### config.mk
export PLATFORM = asap7
export DESIGN_NAME = jtcop_mcu_mailbox_flat
export DESIGN_NICKNAME = d
export VERILOG_FILES = /design/src/rtl/jtcop_mcu_pkg.sv /design/src/rtl/jtcop_mcu_mailbox_if.sv /design/src/rtl/jtcop_mcu_edge.sv /design/src/rtl/jtcop_mcu_mailbox.sv /design/src/flat_wrapper.sv
export SDC_FILE = /design/constraint.sdc
export NUM_CORES = 1
export LEC_CHECK = 0
export BUFFER_PORTS_ARGS = -buffer_cell BUFx2_ASAP7_75t_R
export CORE_UTILIZATION = 30
export CORNER = WC
export DETAILED_ROUTE_END_ITERATION = 10
export PLACE_DENSITY = 0.46
export REMOVE_ABC_BUFFERS = 1
export SYNTH_ARGS = -nofsm -noshare
export SYNTH_HDL_FRONTEND = slang
export SYNTH_SLANG_ARGS = --single-unit
### constraint.sdc
# times in ps, capacitances in fF
create_clock -name clk -period 720 [get_ports clk]
set_clock_uncertainty 5 [all_clocks]
set_input_delay 144 -clock clk [delete_from_list [all_inputs] [get_ports clk]]
set_output_delay 144 -clock clk [all_outputs]
set_load 1 [all_outputs]
### src/rtl/jtcop_mcu_pkg.sv
// Shared constants for the MCU mailbox: MCU port-2 control bit positions,
// edge-detector lane map and IRQ FSM encoding.
package jtcop_mcu_pkg;

  localparam int P2_IRQ   = 2;
  localparam int P2_RD_LO = 4;
  localparam int P2_RD_HI = 5;
  localparam int P2_WR_LO = 6;
  localparam int P2_WR_HI = 7;

  // Edge-detector lanes: the first NUM_P2 follow p2_in on cen, the rest follow the main bus every clk
  localparam int L_IRQ    = 0;
  localparam int L_RD_LO  = 1;
  localparam int L_RD_HI  = 2;
  localparam int L_WR_LO  = 3;
  localparam int L_WR_HI  = 4;
  localparam int L_SEC_WR = 5;
  localparam int L_SEC_RD = 6;
  localparam int NUM_P2   = 5;
  localparam int NUM_LANES = 7;

  localparam logic [1:0] ST_IDLE_ENC    = 2'd0;
  localparam logic [1:0] ST_ASSERT_ENC  = 2'd1;
  localparam logic [1:0] ST_HOLDOFF_ENC = 2'd2;

  typedef enum logic [1:0] {
    ST_IDLE    = ST_IDLE_ENC,
    ST_ASSERT  = ST_ASSERT_ENC,
    ST_HOLDOFF = ST_HOLDOFF_ENC
  } irq_st_e;

endpackage

### src/rtl/jtcop_mcu_mailbox_if.sv
// Main-CPU side of the mailbox: write/ack strobes, data words and the IRQ line.
interface jtcop_mcu_mailbox_if;
  logic        sec_wr;
  logic        sec_rd;
  logic [15:0] main_dout;
  logic [15:0] main_din;
  logic        sec2;

  modport master (output sec_wr, sec_rd, main_dout, input  main_din, sec2);
  modport slave  (input  sec_wr, sec_rd, main_dout, output main_din, sec2);
endinterface

### src/rtl/jtcop_mcu_edge.sv
// Enable-qualified rise/fall detector. The first enabled sample after reset
// only primes the history, so levels held across reset never look like edges.
module jtcop_mcu_edge #(
  parameter logic RST_VAL = 1'b1
) (
  input  logic clk,
  input  logic rstn,
  input  logic cen,
  input  logic din,
  output logic rise,
  output logic fall
);
  logic last_q, last_d;
  logic armed_q, armed_d;

  always_comb begin
    last_d  = cen ? din : last_q;
    armed_d = armed_q | cen;
  end

  always_ff @(posedge clk or negedge rstn) begin
    if (!rstn) begin
      last_q  <= RST_VAL;
      armed_q <= 1'b0;
    end else begin
      last_q  <= last_d;
      armed_q <= armed_d;
    end
  end

  assign rise = cen & armed_q &  din & ~last_q;
  assign fall = cen & armed_q & ~din &  last_q;
endmodule

### src/rtl/jtcop_mcu_mailbox.sv
// Main CPU <-> MCU mailbox: 16-bit word down to the MCU over port 0, 16-bit
// reply up to the main CPU, and a rate-limited IRQ (sec2) toward the main CPU.
module jtcop_mcu_mailbox
  import jtcop_mcu_pkg::*;
(
  input  logic                 clk,
  input  logic                 rstn,
  input  logic                 cen,
  jtcop_mcu_mailbox_if.slave   mb,
  input  logic [7:0]           p0_in,
  output logic [7:0]           p0_out,
  input  logic [7:0]           p2_in,
  output logic                 int0n,
  output logic                 ovr
);
  logic [NUM_LANES-1:0] ln_in, ln_cen, ln_rise, ln_fall;

  assign ln_in  = {mb.sec_rd, mb.sec_wr, p2_in[P2_WR_HI], p2_in[P2_WR_LO],
                   p2_in[P2_RD_HI], p2_in[P2_RD_LO], p2_in[P2_IRQ]};
  assign ln_cen = {2'b11, {NUM_P2{cen}}};

  for (genvar i = 0; i < NUM_LANES; i++) begin : g_edge
    jtcop_mcu_edge #(.RST_VAL(i < NUM_P2 ? 1'b1 : 1'b0)) u_edge (
      .clk  (clk),
      .rstn (rstn),
      .cen  (ln_cen[i]),
      .din  (ln_in[i]),
      .rise (ln_rise[i]),
      .fall (ln_fall[i])
    );
  end

  logic unused_ok;
  assign unused_ok = ^{ln_fall[L_IRQ], ln_fall[L_WR_LO], ln_fall[L_WR_HI],
                       ln_fall[L_SEC_WR], ln_fall[L_SEC_RD], p2_in[1:0], p2_in[3]};

  logic [15:0] rx_q, rx_d, main_din_q, main_din_d;
  logic [7:0]  tx_lo_q, tx_lo_d, p0_out_q, p0_out_d;
  logic        rx_full_q, rx_full_d, int0n_q, int0n_d, ovr_q, ovr_d;

  always_comb begin
    rx_d       = rx_q;
    rx_full_d  = rx_full_q;
    ovr_d      = ovr_q;
    p0_out_d   = p0_out_q;
    tx_lo_d    = tx_lo_q;
    main_din_d = main_din_q;
    if (ln_rise[L_RD_LO] | ln_rise[L_RD_HI]) p0_out_d = 8'hff;
    if (ln_fall[L_RD_LO]) p0_out_d = rx_q[7:0];
    if (ln_fall[L_RD_HI]) begin
      p0_out_d  = rx_q[15:8];
      rx_full_d = 1'b0;
    end
    // A new word beats a simultaneous hi read; the old word was still delivered, so no overrun
    if (ln_rise[L_SEC_WR]) begin
      rx_d      = mb.main_dout;
      rx_full_d = 1'b1;
      if (rx_full_q & ~ln_fall[L_RD_HI]) ovr_d = 1'b1;
    end
    if (ln_rise[L_WR_LO]) tx_lo_d = p0_in;
    if (ln_rise[L_WR_HI]) main_din_d = {p0_in, tx_lo_d};
    int0n_d = ~rx_full_d;
  end

  always_ff @(posedge clk or negedge rstn) begin
    if (!rstn) begin
      rx_q       <= 16'h0;
      rx_full_q  <= 1'b0;
      ovr_q      <= 1'b0;
      p0_out_q   <= 8'hff;
      tx_lo_q    <= 8'h0;
      main_din_q <= 16'h0;
      int0n_q    <= 1'b1;
    end else begin
      rx_q       <= rx_d;
      rx_full_q  <= rx_full_d;
      ovr_q      <= ovr_d;
      p0_out_q   <= p0_out_d;
      tx_lo_q    <= tx_lo_d;
      main_din_q <= main_din_d;
      int0n_q    <= int0n_d;
    end
  end

  irq_st_e st_q;
  logic    sec2_q, pend_q, cnt_q;
  logic    irq_rise, ack_rise;

  assign irq_rise = ln_rise[L_IRQ];
  assign ack_rise = ln_rise[L_SEC_RD];

  // sec2 stays low for two clk after an ack before a pending request may re-assert it
  always_ff @(posedge clk or negedge rstn) begin
    if (!rstn) begin
      st_q   <= ST_IDLE;
      sec2_q <= 1'b0;
      pend_q <= 1'b0;
      cnt_q  <= 1'b0;
    end else begin
      case (st_q)
        ST_IDLE: if (irq_rise) begin
          st_q   <= ST_ASSERT;
          sec2_q <= 1'b1;
          pend_q <= 1'b0;
        end
        ST_ASSERT: begin
          if (irq_rise) pend_q <= 1'b1;
          if (ack_rise) begin
            st_q   <= ST_HOLDOFF;
            sec2_q <= 1'b0;
            cnt_q  <= 1'b0;
          end
        end
        ST_HOLDOFF: begin
          if (!cnt_q) begin
            cnt_q <= 1'b1;
            if (irq_rise) pend_q <= 1'b1;
          end else if (pend_q | irq_rise) begin
            st_q   <= ST_ASSERT;
            sec2_q <= 1'b1;
            pend_q <= 1'b0;
          end else begin
            st_q <= ST_IDLE;
          end
        end
        default: begin
          st_q   <= ST_IDLE;
          sec2_q <= 1'b0;
        end
      endcase
    end
  end

  assign mb.main_din = main_din_q;
  assign mb.sec2     = sec2_q;
  assign p0_out      = p0_out_q;
  assign int0n       = int0n_q;
  assign ovr         = ovr_q;
endmodule

### src/flat_wrapper.sv
// flat-port wrapper written by rule: the top's interface ports become plain ports
module jtcop_mcu_mailbox_flat import jtcop_mcu_pkg::*;
  (clk, rstn, cen, p0_in, p0_out, p2_in, int0n, ovr, mb_sec_wr, mb_sec_rd, mb_main_dout, mb_main_din, mb_sec2);
  jtcop_mcu_mailbox_if mb_i ();
  input  logic clk;
  input  logic rstn;
  input  logic cen;
  input  logic [7:0] p0_in;
  output logic [7:0] p0_out;
  input  logic [7:0] p2_in;
  output logic int0n;
  output logic ovr;
  input wire logic [$bits(mb_i.sec_wr)-1:0] mb_sec_wr;
  input wire logic [$bits(mb_i.sec_rd)-1:0] mb_sec_rd;
  input wire logic [$bits(mb_i.main_dout)-1:0] mb_main_dout;
  output wire logic [$bits(mb_i.main_din)-1:0] mb_main_din;
  output wire logic [$bits(mb_i.sec2)-1:0] mb_sec2;
  assign mb_i.sec_wr = mb_sec_wr;
  assign mb_i.sec_rd = mb_sec_rd;
  assign mb_i.main_dout = mb_main_dout;
  assign mb_main_din = mb_i.main_din;
  assign mb_sec2 = mb_i.sec2;
  jtcop_mcu_mailbox u_core (.clk(clk), .rstn(rstn), .cen(cen), .mb(mb_i), .p0_in(p0_in), .p0_out(p0_out), .p2_in(p2_in), .int0n(int0n), .ovr(ovr));
endmodule
# Yosys cells after proc, flatten, opt, wreduce, memory -nomap -nowiden
# Index checks and enable logic that the tools add are counted.
dict set report totals {
  register_bits 69
  elab_cells 104
}
dict set report classes {
  eq_ne 7
  n_mux 22
  bitwise_logic 42
  reduce_logical 9
}
# op n
set ops {}
lappend ops {{two-way mux 8 bit} 4}
lappend ops {{AND 1 bit} 24}
lappend ops {{two-way mux 1 bit} 11}
lappend ops {{inverter 1 bit} 11}
lappend ops {{inequality test 2 x 1 -> 1 bit, second input constant} 4}
lappend ops {{bitwise OR 1 bit} 7}
lappend ops {{two-way mux 2 bit} 3}
lappend ops {{case mux 1 bit (3 select lines)} 2}
lappend ops {{case mux 2 bit (3 select lines)} 1}
lappend ops {{AND reduction 3 bit} 2}
lappend ops {{nonzero test 3 bit} 2}
lappend ops {{AND reduction 2 bit} 2}
lappend ops {{AND reduction 4 bit} 1}
lappend ops {{inequality test 3 bit, second input constant} 1}
lappend ops {{equality test 2 x 1 -> 1 bit, second input constant} 1}
lappend ops {{equality test 2 bit, second input constant} 1}
lappend ops {{logical NOT 2 bit} 1}
lappend ops {{case mux 1 bit (2 select lines)} 1}
lappend ops {{nonzero test 2 bit} 1}

# Longest topological paths before layout
# Gate-level depths: netlist (run 1).
dict set report logic_depth {
  word_depth 7
  depth_mapped 6
  mapped_depth_nobuf 4
}

# Hierarchy
# Synthesis (run 1) repeated with hierarchy kept, for this count alone.
dict set report unflattened {
  cells_unflattened 315
  area_unflattened_um2 47.239
}
# module instances cells_each area_per_inst_um2 seq_area_each_um2
set by_module_without_submodules {}
lappend by_module_without_submodules {jtcop_mcu_mailbox 1 231 36.727 21.228}
lappend by_module_without_submodules {jtcop_mcu_edge 7 12 1.502 0.758}

# Worst setup path before layout (run 1)
# Ideal clock, no wire load.
dict set report synth_path {
  kind {input to register}
  startpoint {input cen}
  endpoint {register u_core.main_din_q[3] (netlist: u_core.mb.main_din[3])}
  setup_time_ps 34.0
  arrival_time_ps 347.0
  t_required_ps 681.0
  setup_slack_ps 334.0
  cell_stages 6
  n_path_buf 3
  cell_sequence {BUFx3 -> NAND2x1 -> OR3x1 -> BUFx3 -> BUFx3 -> OA21x2}
}
dict set report synth_via {
  elab_chain_cells 4
  elab_cells_between_ends 7
  cone_classes {1 x mux; 6 x bitwise}
}
# element line_no
set synth_lines {}
lappend synth_lines {{from (decl)} flat_wrapper.sv:7} ;# input logic cen;
lappend synth_lines {{AND 1 bit} -}
lappend synth_lines {{AND 1 bit (2 in a row)} jtcop_mcu_edge.sv:31} ;# assign rise = cen & armed_q & din & ~last_q;
lappend synth_lines {{two-way mux 8 bit} jtcop_mcu_mailbox.sv:60} ;# if (ln_rise[L_WR_LO]) tx_lo_d = p0_in;
lappend synth_lines {{to (signal assigned)} jtcop_mcu_mailbox.sv:80} ;# main_din_q <= main_din_d;
lappend synth_lines {{to (decl)} jtcop_mcu_mailbox.sv:37} ;# logic [15:0] rx_q, rx_d, main_din_q, main_din_d;
# Several ways; a longest one is shown, not always the timed one.
# A chain may end at the register's enable or synchronous reset.

# Final worst setup path (run 1)
dict set report layout_path {
  startpoint {input cen}
  endpoint {register u_core.p0_out_q[6] (netlist: u_core.p0_out[6])}
}
dict set report layout_via {
  elab_chain_cells 5
  elab_cells_between_ends 14
  cone_classes {2 x mux; 11 x bitwise; 1 x reduce/logical}
}
# element line_no
set layout_lines {}
lappend layout_lines {{AND 1 bit} {jtcop_mcu_edge.sv:31, jtcop_mcu_edge.sv:32}}
lappend layout_lines {{AND 1 bit, on equally long branches (2 in a row)} {jtcop_mcu_edge.sv:31, jtcop_mcu_edge.sv:32}}
lappend layout_lines {{bitwise OR 1 bit / two-way mux 8 bit (equally long branches)} {jtcop_mcu_mailbox.sv:48, jtcop_mcu_mailbox.sv:49}}
lappend layout_lines {{nonzero test 3 bit (no line) / two-way mux 8 bit (equally long branches)} -}
lappend layout_lines {{to (signal assigned)} jtcop_mcu_mailbox.sv:78} ;# p0_out_q <= p0_out_d;
lappend layout_lines {{to (decl)} jtcop_mcu_mailbox.sv:38} ;# logic [7:0] tx_lo_q, tx_lo_d, p0_out_q, p0_out_d;
# Several ways; a longest one is shown, not always the timed one.

==> results of run 1 <==
==> final cells by class <==
cell class              count  area, um^2  share of cell area, %
clock buffers              14        1.75                   3.14
inverters                  55        2.42                   4.34
multi-input cells         154        15.0                   26.9
tie cells                  70        3.06                   5.49
repair buffers             65        4.75                   8.53
well taps                  90        2.62                   4.71
flip-flops and latches     69        26.2                   46.9
==> worst paths after layout <==
check                      depth (start not counted)                                       from                                   endpoint
max in group asynchronous                          2                                       rstn  u_core.g_edge[5].u_edge.armed_q$_DFF_PN0_
setup / recovery                                   5                                        cen               u_core.p0_out[6]$_DFFE_PN1P_
hold / removal                                     1                                  mb_sec_wr   u_core.g_edge[5].u_edge.last_q$_DFF_PN0_
min in group asynchronous                          1                                       rstn          u_core.mb.main_din[2]$_DFFE_PN0P_
hold reg to reg                                    1  u_core.g_edge[0].u_edge.armed_q$_DFF_PN0_  u_core.g_edge[0].u_edge.armed_q$_DFF_PN0_
setup reg to reg                                   5  u_core.g_edge[5].u_edge.armed_q$_DFF_PN0_                 u_core.rx_q[7]$_DFFE_PN0P_
==> layout by cell type, fill, tap and decap left out <==
| cell | instances |
|---|---|
| AND2x2 | 17 |
| BUFx10 | 2 |
| OAI22x1 | 1 |
| AND4x1 | 12 |
| DFFASRHQNx1 | 69 |
| OA21x2 | 18 |
| AOI211x1 | 1 |
| NOR2x1 | 5 |
| INVx1 | 54 |
| BUFx8 | 2 |
| OAI21x1 | 4 |
| BUFx4 | 9 |
| BUFx2 | 65 |
| OR3x1 | 3 |
| AND3x1 | 3 |
| OR5x1 | 1 |
| BUFx3 | 1 |
| TIEHIx1 | 70 |
| INVx2 | 1 |
| OR4x1 | 1 |
| AO21x1 | 30 |
| XOR2x2 | 2 |
| OA211x2 | 10 |
| NAND2x1 | 31 |
| AO21x2 | 4 |
| AOI21x1 | 7 |
| OR2x2 | 3 |
| NAND3x1 | 1 |
==> worst max-delay path, delay by kind of cell <==
| kind | cells | cell delay [ps] |
|---|---|---|
| AOI/OAI and AO/OA | 1 | 67 |
| buffers and inverters | 2 | 111 |
| and+or+nand+nor | 2 | 149 |
==> layer usage <==
metal	wire length, um	vias up	track usage, %	part of all wire, %
M3	381	144	9.40	44
M5	36	0	2.68	4.2
M7	0	-	0	0
M1	-	1125	-	-
M6	0	0	0	0
M2	358	1641	12.4	41
M4	88	31	2.63	10
==> metrics by stage <==
step,std cells,utilization [%]
detailed placement,503,36.1
CTS,517,37.3
finish,517,37.3
global route,517,37.3
global placement,503,36.1
floorplan,348,-
==> state kept, by name (all words and copies together) (netlist names) <==
register / count
u_core.p0_out: 8
u_core.mb.sec2: 1
u_core.rx_q: 16
u_core.ovr: 1
u_core.tx_lo_q: 8
u_core.g_edge.u_edge.armed_q: 6
u_core.st_q: 2
u_core.mb.main_din: 16
u_core.pend_q: 1
u_core.g_edge.u_edge.last_q: 7
u_core.int0n: 1
u_core.cnt_q: 1
u_core.rx_full_q: 1
==> cells by family after synthesis <==
| family | count (synthesis) | synth area share (%) |
|---|---|---|
| buf+inv | 74 | 9.86 |
| xor+xnor | 2 | 0.702 |
| flops | 69 | 57.2 |
| other cells | 1 | 0.0957 |
| simple gates | 77 | 15.4 |
| compound gates | 75 | 16.7 |
==> where the power goes <==
group	leakage (nW)	internal [mW]	total (mW)	switching (mW)
Combinational	262	0.0296	0.0564	0.0265
Sequential	177	0.0982	0.108	0.00965
Clock	30.9	0.0349	0.0644	0.0294
Total	470	0.163	0.229	0.0655
==> flow_summary.toml, run 1 <==
[critical_path]
crit_chain = "BUFx2 > BUFx2 > AND3x1 > OR5x1 > OA211x2"
cp_data_arrival_time_ps = 476
crit_fanout = 12
endpoint_kind = "register"
worst_setup_path_start_kind = "primary input"
cp_slowest_cell = "OR5x1"
critPathMostFrequentCell = "BUFx2"
setup.worst_path.class = "in -> reg"
regToRegSetupSlack_ps = 344
slowest_delay_ps = 111
cp.required_ps = 795

[clocking]
cts_tree = "built"
hold_buffers = 0
clockBufferDepth = 2
cts_sinks = 69
cts_buffers = 9
root_buffer = "BUFx4"
cts.reportedPaths.clkPinSlew_ps = 31
htreeDepth = 3
insertion_delay_ps = 91
cts_setup_buffers = 0
cts-resized-gates = 0

[placed_design]
dpl.hpwl_um = 590
port_buffers = 60
postPlaceCellArea_um2 = 54.0
globalplace.congestion = 0.518
place_ws_ps = 221

[synth]
synth_area_leader_cell = "DFFASRHQNx1"
ys_types = 27
yosys.area.top_type_share_pct = 57.2
async_reset_ff_share_pct = 100
ys_warn_count = 1
syn_area_per_cell_um2 = 0.153
ys_seq_area_share_pct = 57.2
ys_seq_elements = 69
syn_inst = 298
synthTopCellsByArea = "DFFASRHQNx1, NAND2x1, AO21x1, INVx1, OA21x2"
synth_area_um2 = 45.7
yosys-top-cells-count = "DFFASRHQNx1, INVx1, NAND2x1"
yosysMostFrequentCell = "DFFASRHQNx1"
ys.flop_type = "DFFASRHQNx1"

[routing]
via_per_inst = 5.69
vias = 2941
drtPass1Iterations = 2
wl_per_cell_um = 1.67
initialDrtViolationCount = 73
wl_um = 865
final_antenna_net_count = 0
drc = 0

[sta]
slew_viol_final = 0
finalCritPeriodShare_pct = 55.7
period_minus_slack_ps = 401
worst_pin_slew_ps = 225
hold_slack_ps = 51.4
relSlewSlack_pct = 29.6
max_freq_mhz = 2490
finalSetupViolCount = 0
finalHoldViolations = 0
setup_tns_ps = 0
rsz0062_at_grt = "no"
finalWorstSetupSlack_ps = 319

[floorplan]
fp.dieW_um = 14.3
rows = 45
die_y_um = 14.3
core_um2 = 150
initial_core_util_pct = 30.5
num_io_pins = 64
dieArea_um2 = 206

[global_routing]
grt_max_degree = 42
grt_pass1_vias = 2791
grt_usage_pct = 5.46
grt_pass1_wl_mm = 1.41
overflow = 0

[finish]
syn2layout_area_growth_pct = 22.0
n_fill_cell = 756
nNetsFinal = 461
n_antenna_cell = 0
drive_gt1_share_pct = 31.4
fin_area_um2 = 55.8

[job]
maxCapViolCount = 0

[pwr]
ir_drop_v = 0.000849
power.total_mw = 0.229
p_leak_nw = 470
powerDensity_nw_per_um2 = 4100

[run_status]
status = "completed"

[worst_hold_path]
hp-class = "in -> reg"
Power figures use the tool's default switching activity.
==> inputs of run 2 (changes only) <==
--- a/config.mk
+++ b/config.mk
@@ -9,7 +9,7 @@
 export CORE_UTILIZATION = 30
 export CORNER = WC
 export DETAILED_ROUTE_END_ITERATION = 10
-export PLACE_DENSITY = 0.46
+export PLACE_DENSITY = 0.48
 export REMOVE_ABC_BUFFERS = 1
 export SYNTH_ARGS = -nofsm -noshare
 export SYNTH_HDL_FRONTEND = slang
==> constraint.sdc (replaced) <==
# times in ps, capacitances in fF
create_clock -name clk -period 355 [get_ports clk]
set_clock_uncertainty 5 [all_clocks]
set_input_delay 71 -clock clk [delete_from_list [all_inputs] [get_ports clk]]
set_output_delay 71 -clock clk [all_outputs]
set_load 1 [all_outputs]
==> run 2 against run 1 <==
Routed wire length increased by 0.81%; highest routed layer unchanged; final cell count grew 6.6%; first-iteration DRC count rose by 14%; combinational power up 120%; worst setup slack lost 310 ps; count of clock-buffer cells in the layout increased by 1; sequential power is 100% higher; final area up 5.5%.
==> flow_summary.toml, run 2 (synthesis results as in run 1) <==
[run_status]
status = "completed"

[critical_path]
crit_fanout = 8
endpoint_kind = "register"
worst_setup_path_start_kind = "register"
r2r-end = "u_core.p0_out[7]$_DFFE_PN1P_"
setup.worst_path.class = "reg -> reg"
timing.rr.start = "u_core.g_edge[2].u_edge.last_q$_DFFE_PN1P_"
cp_slowest_cell = "OR5x2"
crit_chain = "NOR2x1 > AND3x1 > OR5x2 > OA211x2"
cp_data_arrival_time_ps = 425
slowest_delay_ps = 111
cp.required_ps = 433
regToRegSetupSlack_ps = 9
ff2ff_path_depth = 4

[clocking]
cts.reportedPaths.clkPinSlew_ps = 32
root_buffer = "BUFx4"
cts_sinks = 69
clockBufferDepth = 2
cts_buffers = 9
insertion_delay_ps = 92
cts_tree = "built"
htreeDepth = 3

[placed_design]
port_buffers = 60
dpl.hpwl_um = 626
globalplace.congestion = 0.518
place_ws_ps = 0.591

[finish]
multi_input_area_um2 = 15.0
n_antenna_cell = 0
seqCellArea_um2 = 26.2
nNetsFinal = 493
most-common-layout-cells = "BUFx2, TIEHIx1, DFFASRHQNx1, INVx1, NAND2x1"
layout_commonest_cell = "BUFx2"
syn2layout_area_growth_pct = 28.7
post-route-util_pct = 39.3
drive_gt1_share_pct = 36.7
n_fill_cell = 773

[sta]
setup_tns_ps = 0
max_freq_mhz = 2890
worst_pin_slew_ps = 117
slew_viol_final = 0
finalHoldViolations = 0
period_minus_slack_ps = 346
finalCritPeriodShare_pct = 97.6
rsz0062_at_grt = "no"
finalSetupViolCount = 0
relSlewSlack_pct = 63.4
finalWorstSetupSlack_ps = 8.52

[routing]
drc = 0
wl_m4_um = 77
final_antenna_net_count = 0
wl_per_cell_um = 1.58
via_per_inst = 5.55
drtPass1Iterations = 4
initialDrtViolationCount = 83
wl_um = 872
vias = 3058
m3_length_um = 397
wl_m2_um = 370

[worst_hold_path]
holdPathEnd = "u_core.g_edge[1].u_edge.last_q$_DFFE_PN1P_"
hp-class = "in -> reg"
holdPathStages = 2
hold_start = "p2_in[4]"

[floorplan]
initial_core_util_pct = 30.5
rows = 45
dieArea_um2 = 206
core_um2 = 150
num_io_pins = 64
die_y_um = 14.3
fp.dieW_um = 14.3

[global_routing]
grt_pass1_vias = 2936
overflow = 0
grt_max_degree = 22
grt_pass1_wl_mm = 1.43
grt_usage_pct = 5.48

[pwr]
p_leak_nw = 521
ir_drop_v = 0.00204
powerDensity_nw_per_um2 = 8300

[job]
maxCapViolCount = 0
[run 2: cell types whose count changed in the layout (fill, tap and decap cells not counted)]
| cell | previous run | this run |
|---|---|---|
| OR5x2 | 0 | 1 |
| OR5x1 | 1 | 0 |
| INVx3 | 0 | 1 |
| BUFx3 | 1 | 4 |
| BUFx10 | 2 | 3 |
| BUFx2 | 65 | 89 |
| BUFx8 | 2 | 3 |
| BUFx6f | 0 | 4 |
[run 2: how the worst max path moves through the flow]
stage / startpoint / endpoint / slack, ps
global route: u_core.g_edge[2].u_edge.last_q$_DFFE_PN1P_ / u_core.p0_out[7]$_DFFE_PN1P_ / 0.9
global placement: cen / u_core.mb.main_din[4]$_DFFE_PN0P_ / 2
floorplan: u_core.g_edge[2].u_edge.last_q$_DFFE_PN1P_ / u_core.p0_out[0]$_DFFE_PN1P_ / -39
CTS: u_core.g_edge[2].u_edge.last_q$_DFFE_PN1P_ / u_core.p0_out[7]$_DFFE_PN1P_ / 6
detailed placement: cen / u_core.mb.main_din[4]$_DFFE_PN0P_ / 0.6
finish: u_core.g_edge[2].u_edge.last_q$_DFFE_PN1P_ / u_core.p0_out[7]$_DFFE_PN1P_ / 9
[run 2: worst max-delay path: cells and delay by family (launching register included)]
kind	cells	cell delay, ps
AND/OR/NAND/NOR	3	168
flip-flops	1	103
AO/OA/AOI/OAI	1	62
[run 2: timing repair]
| item | CTS | global route |
|---|---|---|
| endpoints found under the hold margin | 21 | 18 |
| setup endpoints to repair | 4 | 5 |
| setup buffers | 0 | 1 |
| gates cloned | 0 | 0 |
| resized for setup | 1 | 0 |
| hold buffers | 5 | 12 |
[run 2: metal layers]
layer  GRT usage [%]  vias to the layer above  part of all wire [%]
M5              2.04                        0                   3.0
M4              2.99                       32                   8.8
M3              9.79                      130                    46
M6                 0                        0                     0
M7                 0                        -                     0
M2              12.3                     1705                    42
M1                 -                     1191                     -
[run 2: power breakdown]
group / switching, mW / internal, mW
Sequential: 0.0179 / 0.199
Combinational: 0.0573 / 0.0655
Clock: 0.0618 / 0.0862
Total: 0.137 / 0.351
[run 2: layout make-up]
cell class / count / share of cell area, %
tie cells: 70 / 5.21
well taps: 90 / 4.46
inverters: 55 / 4.12
multi-input cells: 154 / 25.5
repair buffers: 97 / 12.6
clock inverters: 1 / 0.124
clock buffers: 15 / 3.50
flip-flops and latches: 69 / 44.5
[run 2: metrics by stage]
stage / hold slack [ps] / power (mW) / cell area [um^2] / std cells
floorplan: 23.2 / 0.301 / 46.6 / 348
global placement: 73.3 / 0.342 / 55.4 / 517
detailed placement: 73.5 / 0.343 / 55.4 / 517
CTS: 0.389 / 0.492 / 57.9 / 538
global route: 1.05 / 0.509 / 58.8 / 551
finish: 7.76 / 0.488 / 58.8 / 551
==> inputs of run 3 (changes only) <==
--- a/config.mk
+++ b/config.mk
@@ -10,6 +10,7 @@
 export CORNER = WC
 export DETAILED_ROUTE_END_ITERATION = 10
 export PLACE_DENSITY = 0.48
+export RECOVER_POWER = 50
 export REMOVE_ABC_BUFFERS = 1
 export SYNTH_ARGS = -nofsm -noshare
 export SYNTH_HDL_FRONTEND = slang
==> run 3 against run 2 <==
Worst setup slack barely moved; highest routed layer unchanged; count of clock-buffer cells in the layout did not move; power about the same; register-to-register slack hardly changed; sequential share of layout area is 0.077 points higher; final area is 0.17% lower; die area is the same; via count about the same; clock power about the same; largest cell class unchanged; routed wire length stayed put; global-route usage unchanged.
==> flow_summary.toml, run 3 (synthesis results as in run 1) <==
[run_status]
status = "completed"

[clocking]
insertion_delay_ps = 92
cts_buffers = 9
htreeDepth = 3
cts_sinks = 69
cts_tree = "built"
root_buffer = "BUFx4"
cts.reportedPaths.clkPinSlew_ps = 32
clockBufferDepth = 2

[routing]
wl_um = 872
drc = 0
drtPass1Iterations = 4
initialDrtViolationCount = 83
wl_per_cell_um = 1.58
via_per_inst = 5.55
vias = 3056
final_antenna_net_count = 0

[sta]
finalSetupViolCount = 0
finalHoldViolations = 0
slew_viol_final = 0
max_freq_mhz = 2890
worst_pin_slew_ps = 171
rsz0062_at_grt = "no"
finalCritPeriodShare_pct = 97.6
relSlewSlack_pct = 46.7
setup_tns_ps = 0
period_minus_slack_ps = 346
finalWorstSetupSlack_ps = 8.53

[critical_path]
cpLargestDelayFamily = "simple AND/OR/NAND/NOR gates"
crit_fanout = 8
crit_buf_inv = 0
cp_slowest_cell = "OR5x2"
setup.worst_path.class = "reg -> reg"
worst_setup_path_start_kind = "register"
slowest_delay_ps = 111
cp.required_ps = 433
crit_chain = "NOR2x1 > AND3x1 > OR5x2 > OA211x2"
cp_data_arrival_time_ps = 425
endpoint_kind = "register"

[placed_design]
dpl.hpwl_um = 626
globalplace.congestion = 0.518
post-place-cells = 517
place_ws_ps = 0.591
postPlaceCellArea_um2 = 55.4
port_buffers = 60

[finish]
final_cells = 551
n_antenna_cell = 0
nNetsFinal = 493
drive_gt1_share_pct = 36.7
layout_commonest_cell = "BUFx2"
n_fill_cell = 777
most-common-layout-cells = "BUFx2, TIEHIx1, DFFASRHQNx1, INVx1, NAND2x1"
syn2layout_area_growth_pct = 28.5
fin_area_um2 = 58.7

[global_routing]
grt_pass1_wl_mm = 1.43
grt_usage_pct = 5.48
grt_max_degree = 22
grt_pass1_vias = 2936
overflow = 0

[floorplan]
fp.dieW_um = 14.3
dieArea_um2 = 206
initial_core_util_pct = 30.5
rows = 45
core_um2 = 150
num_io_pins = 64
die_y_um = 14.3

[pwr]
ir_drop_v = 0.00204
powerDensity_nw_per_um2 = 8310
p_leak_nw = 519

[worst_hold_path]
hp-class = "in -> reg"

[job]
maxCapViolCount = 0
[run 3: cell types whose count changed in the layout (fill, tap and decap cells not counted)]
cell	delta
BUFx3	-2
BUFx6f	-1
BUFx2	+3
[run 3: report_power, final]
part | internal [mW] | switching [mW] | leakage (nW)
registers | 0.199 | 0.0179 | 177
logic | 0.0652 | 0.0573 | 303
clock network | 0.0862 | 0.0618 | 38.5
total | 0.350 | 0.137 | 519
[run 3: per-stage QoR]
stage | power (mW) | hold WS [ps] | utilization [%]
4_1_cts | 0.492 | 0.389 | 38.7
3_3_place_gp | 0.342 | 73.3 | 37.0
5_1_grt | 0.508 | 1.05 | 39.2
3_5_place_dp | 0.343 | 73.5 | 37.0
2_1_floorplan | 0.301 | 23.2 | -
6_report | 0.488 | 7.74 | 39.2
[run 3: metal layers]
| metal | GRT usage [%] | routed length, um |
|---|---|---|
| M2 | 12.3 | 370 |
| M3 | 9.79 | 397 |
| M4 | 2.99 | 77 |
| M5 | 2.04 | 26 |
| M6 | 0 | 0 |
| M7 | 0 | 0 |
[run 3: path summary, 6_finish.rpt]
kind,start,to,slack [ps],cells past startpoint
worst max register to register,u_core.g_edge[2].u_edge.last_q$_DFFE_PN1P_,u_core.p0_out[7]$_DFFE_PN1P_,9,4
worst min-delay path,p2_in[4],u_core.g_edge[1].u_edge.last_q$_DFFE_PN1P_,8,2
min in group asynchronous,rstn,u_core.g_edge[4].u_edge.armed_q$_DFF_PN0_,40,3
worst min register to register,u_core.g_edge[0].u_edge.armed_q$_DFF_PN0_,u_core.g_edge[0].u_edge.armed_q$_DFF_PN0_,73,1
worst max-delay path,u_core.g_edge[2].u_edge.last_q$_DFFE_PN1P_,u_core.p0_out[7]$_DFFE_PN1P_,9,4
max in group asynchronous,rstn,u_core.p0_out[6]$_DFFE_PN1P_,85,4
[run 3: timing repair]
item | 4_1_cts | 5_1_grt
setup endpoints to repair | 4 | 5
setup buffers | 0 | 1
hold buffers | 5 | 12
hold endpoints to repair | 21 | 18
gates resized for setup | 1 | 0
[run 3: final cells by class]
type	instances	area (um^2)	area share, %
inverters	55	2.42	4.12
well taps	90	2.62	4.47
clock inverters	1	0.0729	0.124
tie cells	70	3.06	5.21
multi-input cells	154	15.0	25.6
flip-flops and latches	69	26.2	44.5
clock buffers	15	2.06	3.50
repair buffers	97	7.32	12.5
